--- config.mk ---
export PLATFORM = asap7
export DESIGN_NAME = hazard_ctrl
export DESIGN_NICKNAME = d
export VERILOG_FILES = /design/src/rtl/lapido_pipe_pkg.sv /design/src/rtl/hazard_busy_cnt.sv /design/src/rtl/hazard_ctrl.sv
export SDC_FILE = /design/constraint.sdc
export NUM_CORES = 1
export LEC_CHECK = 0
export CORE_AREA = 1 1 5.1 5.3
export CORNER = BC
export CTS_CLUSTER_DIAMETER = 40
export DETAILED_ROUTE_END_ITERATION = 8
export DIE_AREA = 0 0 6.1 6.3
export DONT_BUFFER_PORTS = 1
export PLACE_DENSITY = 0.66
export SLEW_MARGIN = 0
export SYNTH_ARGS = -nofsm -noshare
export SYNTH_HDL_FRONTEND = slang
export SYNTH_SLANG_ARGS = --single-unit
--- constraint.sdc ---
# times in ps, capacitances in fF
create_clock -name clock -period 440 [get_ports clock]
set_clock_uncertainty 15 [all_clocks]
set_input_delay 22 -clock clock [delete_from_list [all_inputs] [get_ports clock]]
set_output_delay 22 -clock clock [all_outputs]
set_load 1 [all_outputs]
--- src/rtl/lapido_pipe_pkg.sv ---
// ----------------------------------------------------------------------------
// lapido_pipe_pkg
// Shared definitions for the Lapido 5-stage pipeline control logic.
//   DEF_REG_AW       : register address width (16 GPRs)
//   DEF_MUL_LATENCY  : default total EX cycles of a multi-cycle op
//   DEF_CNT_W        : default busy-counter width
//   hazard_state_t   : hazard controller FSM encoding (RUN / EX_BUSY)
//   busy_load_value  : value loaded into the busy counter when an op starts
// ----------------------------------------------------------------------------
package lapido_pipe_pkg;

    localparam int DEF_REG_AW      = 4;
    localparam int DEF_MUL_LATENCY = 4;
    localparam int DEF_CNT_W       = 3;

    typedef enum logic {
        RUN     = 1'b0,
        EX_BUSY = 1'b1
    } hazard_state_t;

    // The first busy cycle happens in RUN, and EX_BUSY needs one more cycle
    // to release, so the counter only has to cover the cycles in between.
    function automatic int busy_load_value(input int latency);
        return (latency >= 2) ? (latency - 2) : 0;
    endfunction

endpackage

--- src/rtl/hazard_busy_cnt.sv ---
// ----------------------------------------------------------------------------
// hazard_busy_cnt
// Down-counter for the remaining busy cycles of a multi-cycle EX op.
// Load has priority over decrement; with neither asserted the count is frozen.
// Ports:
//   clock       in   rising-edge clock
//   reset       in   synchronous, active-high; clears the count
//   load        in   load load_value
//   dec         in   decrement by one
//   load_value  in   CNT_W value loaded on load
//   count       out  current count
//   zero        out  count == 0
// ----------------------------------------------------------------------------
module hazard_busy_cnt #(
    parameter int CNT_W = 3
) (
    input  logic             clock,
    input  logic             reset,
    input  logic             load,
    input  logic             dec,
    input  logic [CNT_W-1:0] load_value,
    output logic [CNT_W-1:0] count,
    output logic             zero
);

    always_ff @(posedge clock) begin
        if (reset) begin
            count <= '0;
        end else if (load) begin
            count <= load_value;
        end else if (dec) begin
            count <= count - 1'b1;
        end
    end

    assign zero = (count == '0);

endmodule

--- src/rtl/hazard_ctrl.sv ---
// ----------------------------------------------------------------------------
// hazard_ctrl
// Pipeline hazard/stall controller for the Lapido 5-stage core. Stalls
// upstream stages and flushes downstream ones for memory wait, multi-cycle
// EX ops, taken branches in EX and load-use hazards (in that priority).
// Optional feature macro: HAZARD_STALL_CNT_EN adds the stall_cycles
// performance counter port (saturating 16-bit count of stall cycles).
// Ports:
//   clock, reset                 clock and synchronous active-high reset
//   if_id_registerA/B, usesB     source operands of the instruction in ID
//   id_ex_memRead/registerRD     load flag and destination of the EX instr
//   id_ex_multicycle             EX instruction is multi-cycle
//   ex_branch_taken              branch resolved taken in EX
//   mem_req, mem_ready           MEM access request / completion
//   pc_write, if_id_write        PC and IF/ID load enables
//   if_id_flush, id_ex_flush,
//   ex_mem_flush, mem_wb_flush   bubble insertion per pipeline register
//   id_ex_hold, ex_mem_hold      register keeps its value
//   stall                        any hold / write-inhibit condition
//   stall_cycles                 (HAZARD_STALL_CNT_EN only) stall count
// ----------------------------------------------------------------------------
module hazard_ctrl
    import lapido_pipe_pkg::*;
#(
    parameter int REG_AW      = DEF_REG_AW,
    parameter int MUL_LATENCY = DEF_MUL_LATENCY,
    parameter int CNT_W       = DEF_CNT_W
) (
    input  logic              clock,
    input  logic              reset,
    input  logic [REG_AW-1:0] if_id_registerA,
    input  logic [REG_AW-1:0] if_id_registerB,
    input  logic              if_id_usesB,
    input  logic              id_ex_memRead,
    input  logic [REG_AW-1:0] id_ex_registerRD,
    input  logic              id_ex_multicycle,
    input  logic              ex_branch_taken,
    input  logic              mem_req,
    input  logic              mem_ready,
    output logic              pc_write,
    output logic              if_id_write,
    output logic              if_id_flush,
    output logic              id_ex_hold,
    output logic              id_ex_flush,
    output logic              ex_mem_hold,
    output logic              ex_mem_flush,
    output logic              mem_wb_flush,
    output logic              stall
`ifdef HAZARD_STALL_CNT_EN
    ,
    output logic [15:0]       stall_cycles
`endif
);

    // A latency of 1 means the op completes like any other, so it never busies EX.
    localparam bit MC_EN = (MUL_LATENCY > 1);
    localparam logic [CNT_W-1:0] LOAD_VAL = CNT_W'(busy_load_value(MUL_LATENCY));

    hazard_state_t    st;
    hazard_state_t    st_next;
    logic             cnt_load;
    logic             cnt_dec;
    logic [CNT_W-1:0] busy_cnt;
    logic             cnt_zero;

    logic memwait;
    logic busy;
    logic load_use;

    hazard_busy_cnt #(
        .CNT_W(CNT_W)
    ) u_busy_cnt (
        .clock      (clock),
        .reset      (reset),
        .load       (cnt_load),
        .dec        (cnt_dec),
        .load_value (LOAD_VAL),
        .count      (busy_cnt),
        .zero       (cnt_zero)
    );

    // R0 is deliberately not excluded: a load to R0 still stalls a reader of R0.
    assign memwait  = mem_req & ~mem_ready;
    assign busy     = ((st == RUN) & id_ex_multicycle & MC_EN) |
                      ((st == EX_BUSY) & ~cnt_zero);
    assign load_use = id_ex_memRead &
                      ((id_ex_registerRD == if_id_registerA) |
                       (if_id_usesB & (id_ex_registerRD == if_id_registerB)));

    // FSM state register; a reset in the middle of EX_BUSY abandons the op.
    always_ff @(posedge clock) begin
        if (reset) begin
            st <= RUN;
        end else begin
            st <= st_next;
        end
    end

    // Priority decode of the hazards into pipeline controls and next state.
    // Memory wait freezes everything including the FSM; the EX_BUSY release
    // cycle ignores id_ex_multicycle because the same op is still in ID/EX.
    always_comb begin
        pc_write     = 1'b1;
        if_id_write  = 1'b1;
        if_id_flush  = 1'b0;
        id_ex_hold   = 1'b0;
        id_ex_flush  = 1'b0;
        ex_mem_hold  = 1'b0;
        ex_mem_flush = 1'b0;
        mem_wb_flush = 1'b0;
        stall        = 1'b0;
        st_next      = st;
        cnt_load     = 1'b0;
        cnt_dec      = 1'b0;

        if (reset) begin
            pc_write     = 1'b0;
            if_id_write  = 1'b0;
            if_id_flush  = 1'b1;
            id_ex_flush  = 1'b1;
            ex_mem_flush = 1'b1;
            mem_wb_flush = 1'b1;
        end else if (memwait) begin
            pc_write     = 1'b0;
            if_id_write  = 1'b0;
            id_ex_hold   = 1'b1;
            ex_mem_hold  = 1'b1;
            mem_wb_flush = 1'b1;
            stall        = 1'b1;
        end else if (busy) begin
            pc_write     = 1'b0;
            if_id_write  = 1'b0;
            id_ex_hold   = 1'b1;
            ex_mem_flush = 1'b1;
            stall        = 1'b1;
            if (st == RUN) begin
                st_next  = EX_BUSY;
                cnt_load = 1'b1;
            end else begin
                cnt_dec  = 1'b1;
            end
        end else begin
            if (st == EX_BUSY) begin
                st_next = RUN;
            end
            if (ex_branch_taken) begin
                if_id_flush = 1'b1;
                id_ex_flush = 1'b1;
                if_id_write = 1'b0;
            end else if (load_use) begin
                pc_write    = 1'b0;
                if_id_write = 1'b0;
                id_ex_flush = 1'b1;
                stall       = 1'b1;
            end
        end
    end

`ifdef HAZARD_STALL_CNT_EN
    // Saturating performance count of stalled cycles (stall is 0 during reset).
    always_ff @(posedge clock) begin
        if (reset) begin
            stall_cycles <= 16'd0;
        end else if (stall && (stall_cycles != 16'hFFFF)) begin
            stall_cycles <= stall_cycles + 16'd1;
        end
    end
`endif

endmodule

==> flow_summary_export.csv, run 1 <==
group,metric,value,unit
run_status,outcome,"finished, final reports clean",
worst_setup_path,r2r_setup_slack,285,ps
worst_setup_path,r2r_end,"st",
placement,place_hpwl,121,µm
routing,drcViolationCount,0,
yosys,synthDistinctLibCells,21,
yosys,synthesis.nets,78,
worst_setup_path,timing_worst_setup_path_type,"flip-flop to primary output",
floorplan,io_pins,29,
min_path,worstHoldPathType,"input port to flip-flop",
global_routing,grt_max_degree,10,
finish,antenna_cells,0,
routing,dr_wl_m4,19,µm
placement,dp_cells,87,
floorplan,num_rows,15,
sta,slew_violations,0,
routing,m2_length,41,µm
power,pwr-share-seq,0.329,
routing,vias,526,
power,p_per_area,5940,nW/µm²
yosys,avgSynthCellArea,0.118,µm²
clock_tree,ctsLongestPathBuffers,2,
sta,rsz0062_at_grt,"no",
sta,fin_setup_tns,0,ps
placement,place.port_buffers,0,
yosys,syn-cell-area,6.84,µm²
finish,post_route_cells_drive_above_1_share,0.419,
global_routing,grt_pass1_vias,562,
yosys,yosys-top-cells-area,"DFFHQNx1 (17%), OA211x2 (10%), XNOR2x1 (10%)",
finish,n_fill_cell,94,
worst_setup_path,cp-start-kind,"flip-flop",
routing,routed_wl,139,µm
placement,place_area,7.57,µm²
clock_tree,cts_tree,"done",
power,p_leak,4.99,nW
floorplan,fp.dieW,6.10,µm
min_path,whs_endpoint,"u_busy_cnt.count[2]",
min_path,hold_start,"reset",
clock_tree,htree_levels,1,
routing,dr_wl_m3,60,µm
routing,via_per_inst,5.72,
sta,setup_viol_count_final,0,
worst_setup_path,crit_required,403,ps
sta,fmax,5.21,GHz
sta,post-route-min-period,192,ps
worst_setup_path,critPathArrivalTime,155,ps
power,swShare,0.282,
clock_tree,clkSinkCount,4,
routing,drt_iter0_drc,3,
routing,dr.pass1.iters,2,
power,switchingPower,0.0133,mW
yosys,syn_inst,58,
clock_tree,ctsRootBufferMaster,"BUFx2",
finish,finalNetCount,84,
yosys,yosysTopAreaCell,"DFFHQNx1",
sta,slew_headroom,0.885,
job,drv_cap,0,
clock_tree,clk_latency,25,ps
floorplan,die-area,38.4,µm²
placement,gp_congestion,0.509,
finish,final_common_cell,"INVx1",
yosys,synth_top_area_frac,0.171,
yosys,ys_seq_area_frac,0.171,
floorplan,core,16.4,µm²
routing,top_layer_used,"M5",
sta,worstMarginPinSlew,36.8,ps
clock_tree,cts_made_buffers,3,
global_routing,grtUsageTotal,0.0468,
global_routing,gr-total-overflow,0,
routing,ant_nets,0,
finish,fin_area,7.93,µm²
sta,worst_slack,248,ps
power,pwr-share-comb,0.363,
worst_setup_path,cp_max_fo,5,
finish,syn_to_final_growth,16.0,%
placement,place_ws,275,ps
yosys,ys_seq_elements,4,
sta,hold_viol_final,0,
floorplan,die_y,6.30,µm
sta,period_share,0.436,
routing,wl_per_cell,1.51,µm
finish,final_cell_mix,"INVx1 (7), OA211x2 (6), AND3x1 (5), BUFx2 (5)",
min_path,holdPathStages,3,
power,pwr-share-clk,0.308,
power,ir_drop,1290,µV
worst_setup_path,r2r-start,"u_busy_cnt.count[0]",
power,p_int,0.0338,mW
worst_setup_path,end_kind,"primary output",
finish,finalNonFillerCells,92,
worst_setup_path,reg2regPathDepth,4,
global_routing,grt_pass1_wl,222,µm
clock_tree,clk_pin_slew_worst_paths,8,ps
yosys,yosys_warnings,1,
floorplan,start_util,0.417,
-- cell families after synthesis --
group	after synthesis	synth area share
AOI/OAI and AO/OA	16	0.249
DFF	4	0.171
and+or+nand+nor	21	0.309
buffers and inverters	9	0.0746
xor gates and xnor gates	8	0.196
-- sequential cells by signal, indices dropped and copies added (netlist names) --
signal / count
st: 1
u_busy_cnt.count: 3
-- metal layers --
metal | vias to the layer above | GRT usage
M5 | 0 | 0.0392
M4 | 19 | 0.0378
M7 | - | 0
M6 | 0 | 0
M1 | 208 | -
M3 | 45 | 0.0822
M2 | 254 | 0.0749
-- final cells by class --
| type | instances | area (µm²) | share of cell area |
|---|---|---|---|
| inverters | 8 | 0.365 | 0.0460 |
| multi-input cells | 45 | 5.16 | 0.651 |
| repair buffers | 2 | 0.146 | 0.0184 |
| flip-flops and latches | 4 | 1.17 | 0.147 |
| clock buffers | 3 | 0.219 | 0.0276 |
| well taps | 30 | 0.875 | 0.110 |
-- repair_timing --
item | in CTS | in global routing
hold endpoints to repair | 4 | 0
resized for setup | 0 | 0
setup buffers | 0 | 0
hold buffers | 2 | 0
-- metrics by stage --
step / power (mW) / utilization / hold WS (ps)
2_1_floorplan: 0.0320 / - / 24.0
3_3_place_gp: 0.0324 / 0.461 / 18.0
3_5_place_dp: 0.0324 / 0.461 / 17.2
4_1_cts: 0.0473 / 0.484 / 5.47
5_1_grt: 0.0486 / 0.484 / 6.54
6_report: 0.0471 / 0.484 / 5.48
-- power by group through the flow --
stage                     sequential, mW  clock, mW  combinational, mW
after global placement            0.0157          0             0.0166
after floorplan                   0.0157          0             0.0164
final                             0.0155     0.0145             0.0171
after global routing              0.0155     0.0152             0.0179
after detailed placement          0.0158          0             0.0167
after CTS                         0.0155     0.0145             0.0173
-- critical path, cell delays in order (launching register included) --
cell	delay (ps)
DFFHQNx1	48
INVx1	12
OR3x1	28
AOI21x1	16
AND4x1	25
-- Yosys cell counts --
master	instances
INVx1	7
OA211x2	6
AND3x1	5
AO21x1	4
DFFHQNx1	4
XNOR2x1	4
XNOR2x2	4
AND2x2	3
OA21x2	3
AOI21x1	2
NAND2x1	2
NOR2x1	2
OR2x2	2
OR3x1	2
OR4x1	2
AND4x1	1
AND4x2	1
AND5x2	1
BUFx6f	1
INVx2	1
OAI21x1	1
-- worst max-delay path by stage --
stage	from	end	slack, ps	depth (start not counted)
2_1_floorplan	u_busy_cnt.count[0]	if_id_write	282	4
3_3_place_gp	u_busy_cnt.count[0]	if_id_write	277	4
3_5_place_dp	u_busy_cnt.count[0]	if_id_write	275	4
4_1_cts	u_busy_cnt.count[0]	if_id_write	248	4
5_1_grt	u_busy_cnt.count[0]	if_id_write	244	4
6_report	u_busy_cnt.count[0]	if_id_write	248	4
No activity file was read; power rests on OpenSTA's default activity.
==> run 2: changes to the inputs <==
--- a/config.mk
+++ b/config.mk
@@ -5,13 +5,14 @@
 export SDC_FILE = /design/constraint.sdc
 export NUM_CORES = 1
 export LEC_CHECK = 0
+export ABC_AREA = 1
 export CORE_AREA = 1 1 5.1 5.3
 export CORNER = BC
 export CTS_CLUSTER_DIAMETER = 40
 export DETAILED_ROUTE_END_ITERATION = 8
 export DIE_AREA = 0 0 6.1 6.3
 export DONT_BUFFER_PORTS = 1
-export PLACE_DENSITY = 0.66
+export PLACE_DENSITY = 0.68
 export SLEW_MARGIN = 0
 export SYNTH_ARGS = -nofsm -noshare
 export SYNTH_HDL_FRONTEND = slang
==> constraint.sdc (replaced) <==
# times in ps, capacitances in fF
create_clock -name clock -period 170 [get_ports clock]
set_clock_uncertainty 15 [all_clocks]
set_input_delay 8.5 -clock clock [delete_from_list [all_inputs] [get_ports clock]]
set_output_delay 8.5 -clock clock [all_outputs]
set_load 1 [all_outputs]
==> flow_summary_export.csv, run 2 <==
group,metric,value,unit
finish,n_fill_cell,101,
yosys,synth_xor_area_frac,0.185,
placement,place_area,7.89,µm²
global_routing,grt_max_degree,6,
placement,place_hpwl,103,µm
global_routing,grt_pass1_wl,207,µm
yosys,synth_top_area_frac,0.168,
yosys,synth-adder-area-share,0,
sta,worstMarginPinSlew,27.5,ps
worst_setup_path,cp_max_fo,4,
yosys,ys_seq_elements,4,
sta,slew_headroom,0.914,
sta,fmax,5.63,GHz
clock_tree,ctsRootBufferMaster,"BUFx2",
yosys,synth_common_cells,"NOR2x1 (9), INVx1 (7)",
sta,slew_violations,0,
routing,vias,513,
job,drv_cap,0,
sta,setup_viol_count_final,5,
finish,finalNetCount,93,
power,p_per_area,15200,nW/µm²
sta,rsz0062_at_grt,"yes",
finish,post_route_cells_drive_above_1_share,0.507,
finish,fin_area,8.75,µm²
clock_tree,htree_levels,1,
yosys,async_flop_share,0,
placement,gp_congestion,0.513,
global_routing,gr-total-overflow,0,
sta,period_share,1.04,
yosys,ys_seq_area_frac,0.168,
yosys,yosysMostFrequentCell,"NOR2x1",
yosys,ys.flop_type,"DFFHQNx1",
routing,dr.pass1.iters,2,
worst_setup_path,end_kind,"primary output",
global_routing,grt_pass1_vias,546,
run_status,outcome,"finished with violations",
run_status,failed_checks,"negative setup slack",
floorplan,core,16.4,µm²
sta,post-route-min-period,178,ps
floorplan,fp.dieW,6.10,µm
yosys,synth_compound_area_frac,0.202,
yosys,synthDistinctLibCells,20,
finish,final_common_cell,"NOR2x1",
routing,routed_wl,126,µm
sta,hold_viol_final,0,
yosys,syn_inst,59,
worst_setup_path,crit_required,147,ps
yosys,synthesis.nets,79,
yosys,yosys-top-cells-area,"DFFHQNx1 (17%), NOR2x1 (11%), XNOR2x2 (9.3%)",
yosys,synth-simple-area-share,0.379,
floorplan,num_rows,15,
clock_tree,clkSinkCount,4,
sta,worst_slack,-7.62,ps
global_routing,grtUsageTotal,0.0464,
routing,drcViolationCount,0,
min_path,worstHoldPathType,"input port to flip-flop",
power,ir_drop,4210,µV
yosys,syn-cell-area,6.93,µm²
finish,largest_reg_flops,3,
routing,wl_per_cell,1.25,µm
finish,antenna_cells,0,
routing,ant_nets,0,
clock_tree,clk_latency,25,ps
yosys,synth_comb_area_leader,"simple AND/OR/NAND/NOR gates",
yosys,avgSynthCellArea,0.117,µm²
yosys,yosysTopAreaCell,"DFFHQNx1",
routing,via_per_inst,5.08,
clock_tree,clk_pin_slew_worst_paths,7,ps
worst_setup_path,timing_worst_setup_path_type,"flip-flop to primary output",
clock_tree,cts_tree,"done",
yosys,yosys_warnings,1,
clock_tree,cts_made_buffers,3,
power,p_leak,5.82,nW
floorplan,start_util,0.422,
finish,largestRegisters,"u_busy_cnt.count: 3 flops, st: 1 flops",
power,power,0.133,mW
worst_setup_path,cp-start-kind,"flip-flop",
floorplan,io_pins,29,
worst_setup_path,critPathArrivalTime,154,ps
floorplan,die_y,6.30,µm
finish,syn_to_final_growth,26.3,%
finish,final_cell_mix,"NOR2x1 (9), INVx1 (7), BUFx2 (7)",
placement,place.port_buffers,0,
floorplan,die-area,38.4,µm²
clock_tree,ctsLongestPathBuffers,2,
finish,largest-register,"u_busy_cnt.count",
routing,drt_iter0_drc,4,
run 2: cell types whose count changed after synthesis, sizes merged, moves of 3 or more:
cell   change
XNOR2      -4
AND3       -3
NOR2      +10
XOR2       +4
OA211      -5
run 2: final timing paths:
path,start,to,slack (ps),cells after the start
setup reg to reg,u_busy_cnt.count[0],st,3,7
hold reg to reg,st,st,40,2
setup / recovery,u_busy_cnt.count[1],id_ex_hold,-8,6
hold / removal,mem_ready,st,2,4
run 2: cell type report:
cell class | count | area, µm² | share of cell area
Sequential cell | 4 | 1.17 | 0.133
Timing Repair Buffer | 10 | 0.816 | 0.0933
Tap cell | 30 | 0.875 | 0.100
Clock buffer | 3 | 0.219 | 0.0250
Inverter | 8 | 0.365 | 0.0417
Multi-Input combinational cell | 46 | 5.31 | 0.607
run 2: metrics by stage:
stage	TNS, ps	cells	hold slack [ps]	utilization	setup WS (ps)
after floorplan	0	59	13.7	-	3.63
after global routing	-46.0	101	2.58	0.533	-11.9
final	-19.6	101	1.90	0.533	-7.62
after detailed placement	0	90	0.495	0.481	9.09
after global placement	0	90	0.288	0.481	10.5
after CTS	-24.0	101	3.60	0.532	-9.42
run 2: report_power, final:
| group | internal (mW) | switching [mW] | leakage, nW |
|---|---|---|---|
| combinational | 0.0303 | 0.0256 | 5.04 |
| sequential | 0.0381 | 0.000969 | 0.653 |
| clock | 0.0232 | 0.0146 | 0.130 |
| total | 0.0916 | 0.0412 | 5.82 |
run 2: layer usage:
metal	vias to the layer above	wire length, µm	track usage
M3	45	49	0.0683
M4	14	23	0.0573
M2	244	38	0.0678
M6	0	0	0
M5	0	14	0.0446
M1	210	-	-
M7	-	0	0
run 2: repair_timing:
action / CTS / global route
hold endpoints to repair: 4 / 0
setup buffers: 3 / 1
setup endpoints to repair: 5 / 6
pin swaps: 2 / 2
hold buffers: 5 / 0
gates resized for setup: 0 / 0
run 2: kinds of logic (layout without fill, tap and decap cells):
kind of cell              Yosys count  after routing
buffers and inverters               9             21
xor gates and xnor gates            8              8
and+or+nand+nor                    25             25
AOI/OAI and AO/OA                  13             13
DFF                                 4              4
run 2: worst max-delay path, stage by stage, from the launching register on:
cell and delay, ps:
DFFHQNx1 40, AND2x4 18, NAND2x2 6, AO21x2 21
NOR2x2 14, NOR2x2 13, BUFx3 15
==> run 3: changes to the inputs <==
==> constraint.sdc (replaced) <==
# times in ps, capacitances in fF
create_clock -name clock -period 170 [get_ports clock]
set_clock_uncertainty 15 [all_clocks]
set_input_delay 17 -clock clock [delete_from_list [all_inputs] [get_ports clock]]
set_output_delay 17 -clock clock [all_outputs]
set_load 1 [all_outputs]
==> flow_summary_export.csv, run 3 (synthesized netlist as in run 2, its figures left out) <==
group,metric,value,unit
finish,largest_reg_flops,3,
power,power,0.132,mW
routing,dr.pass1.iters,1,
finish,final_cell_mix,"NOR2x1 (9), INVx1 (7), BUFx2 (6), BUFx3 (6)",
floorplan,die_y,6.30,µm
sta,worst_slack,-15.5,ps
clock_tree,ctsLongestPathBuffers,2,
routing,wl_per_cell,1.21,µm
routing,ant_nets,0,
floorplan,num_rows,15,
floorplan,start_util,0.422,
routing,drt_iter0_drc,0,
global_routing,gr-total-overflow,0,
power,p_per_area,15200,nW/µm²
worst_setup_path,worstSetupStartpoint,"u_busy_cnt.count[0]",
job,drv_cap,0,
routing,drcViolationCount,0,
global_routing,grt_max_degree,7,
finish,finalNetCount,92,
worst_setup_path,critPathArrivalTime,154,ps
finish,syn_to_final_growth,25.3,%
clock_tree,cts_tree,"done",
sta,post-route-min-period,185,ps
routing,dr_wl_m4,21,µm
sta,slew_headroom,0.913,
run_status,failed_checks,"negative setup slack",
sta,hold_ws,3.64,ps
run_status,outcome,"finished with violations",
worst_setup_path,cp-start-kind,"flip-flop",
worst_setup_path,crit_path_end,"id_ex_hold",
sta,setup_viol_count_final,6,
sta,rsz0062_at_grt,"yes",
worst_setup_path,reg2regPathDepth,6,
clock_tree,clk_pin_slew_worst_paths,7,ps
global_routing,grtUsageTotal,0.0443,
placement,place_hpwl,106,µm
sta,hold_viol_final,0,
min_path,worstHoldPathType,"input port to flip-flop",
routing,vias,503,
sta,fmax,5.39,GHz
power,p_int,0.0913,mW
power,pwr-share-clk,0.285,
worst_setup_path,r2r_setup_slack,15,ps
worst_setup_path,end_kind,"primary output",
finish,post_route_cells_drive_above_1_share,0.500,
clock_tree,cts_made_buffers,3,
finish,antenna_cells,0,
floorplan,core,16.4,µm²
finish,n_fill_cell,90,
sta,slew_violations,0,
finish,largest-register,"u_busy_cnt.count",
routing,routed_wl,121,µm
worst_setup_path,r2r_end,"st",
floorplan,die-area,38.4,µm²
power,pwr-share-comb,0.419,
global_routing,grt_pass1_vias,528,
sta,fin_setup_tns,-68.0,ps
clock_tree,ctsRootBufferMaster,"BUFx2",
finish,final_common_cell,"NOR2x1",
sta,period_share,1.09,
worst_setup_path,crit_required,138,ps
routing,via_per_inst,5.03,
clock_tree,post_cts_resized,0,
routing,m2_length,37,µm
worst_setup_path,timing_worst_setup_path_type,"flip-flop to primary output",
power,switchingPower,0.0406,mW
routing,dr_wl_m3,49,µm
global_routing,grt_pass1_wl,206,µm
floorplan,fp.dieW,6.10,µm
worst_setup_path,cp_max_fo,4,
power,ir_drop,3700,µV
placement,place.port_buffers,0,
power,p_leak,5.82,nW
power,pwr-share-seq,0.296,
worst_setup_path,r2r-start,"u_busy_cnt.count[0]",
placement,gp_congestion,0.524,
sta,worstMarginPinSlew,27.7,ps
clock_tree,htree_levels,1,
power,swShare,0.308,
finish,largestRegisters,"u_busy_cnt.count: 3 flops, st: 1 flops",
clock_tree,clk_latency,25,ps
floorplan,io_pins,29,
clock_tree,clkSinkCount,4,
==> run 3: how the worst min path moves through the flow <==
stage                         start                  end  slack, ps  cells after the start
after floorplan           mem_ready                   st         23                      3
after global placement        reset  u_busy_cnt.count[1]          9                      2
after detailed placement      reset  u_busy_cnt.count[1]          9                      2
after CTS                     reset                   st          2                      3
after global routing          reset                   st          5                      3
final                         reset  u_busy_cnt.count[0]          4                      3
==> run 3: metal layers <==
| metal | track usage | up-vias | share of wire |
|---|---|---|---|
| M6 | 0 | 0 | 0 |
| M1 | - | 208 | - |
| M2 | 0.0769 | 240 | 0.31 |
| M4 | 0.0528 | 12 | 0.17 |
| M5 | 0.0316 | 0 | 0.11 |
| M3 | 0.0651 | 43 | 0.40 |
| M7 | 0 | - | 0 |
==> run 3: stage by stage <==
stage               instances  area [µm²]  setup slack, ps   util
detailed placement         90        7.89             8.03  0.481
global route              100        8.68            -20.9  0.529
floorplan                  59        6.93             3.63      -
global placement           90        7.89             9.14  0.481
finish                    100        8.68            -15.5  0.529
CTS                        97        8.41            -18.6  0.513
==> run 3: what timing repair did <==
| action | CTS | global route |
|---|---|---|
| endpoints found under the setup margin | 6 | 6 |
| pin swaps | 3 | 2 |
| hold buffers | 3 | 0 |
| setup buffers | 1 | 3 |
| hold endpoints to repair | 4 | 0 |
==> run 3: layout make-up <==
type,count,area [µm²],share of cell area
well taps,30,0.875,0.101
multi-input cells,46,5.31,0.612
flip-flops and latches,4,1.17,0.134
clock buffers,3,0.219,0.0252
repair buffers,9,0.744,0.0857
inverters,8,0.365,0.0420
==> run 3: critical path, cell delays in order, from the launching register on <==
cell      delay, ps
DFFHQNx1         39
AND2x4           20
NAND2x2           7
AO21x2           19
NOR2x2           13
NOR2x2           14
BUFx3            15
==> run 3: power groups by stage <==
| stage | Clock, mW | Combinational [mW] | Sequential [mW] |
|---|---|---|---|
| 2_1_floorplan | 0 | 0.0467 | 0.0399 |
| 3_3_place_gp | 0 | 0.0484 | 0.0398 |
| 3_5_place_dp | 0 | 0.0485 | 0.0398 |
| 4_1_cts | 0.0385 | 0.0521 | 0.0391 |
| 5_1_grt | 0.0401 | 0.0580 | 0.0391 |
| 6_report | 0.0376 | 0.0553 | 0.0390 |
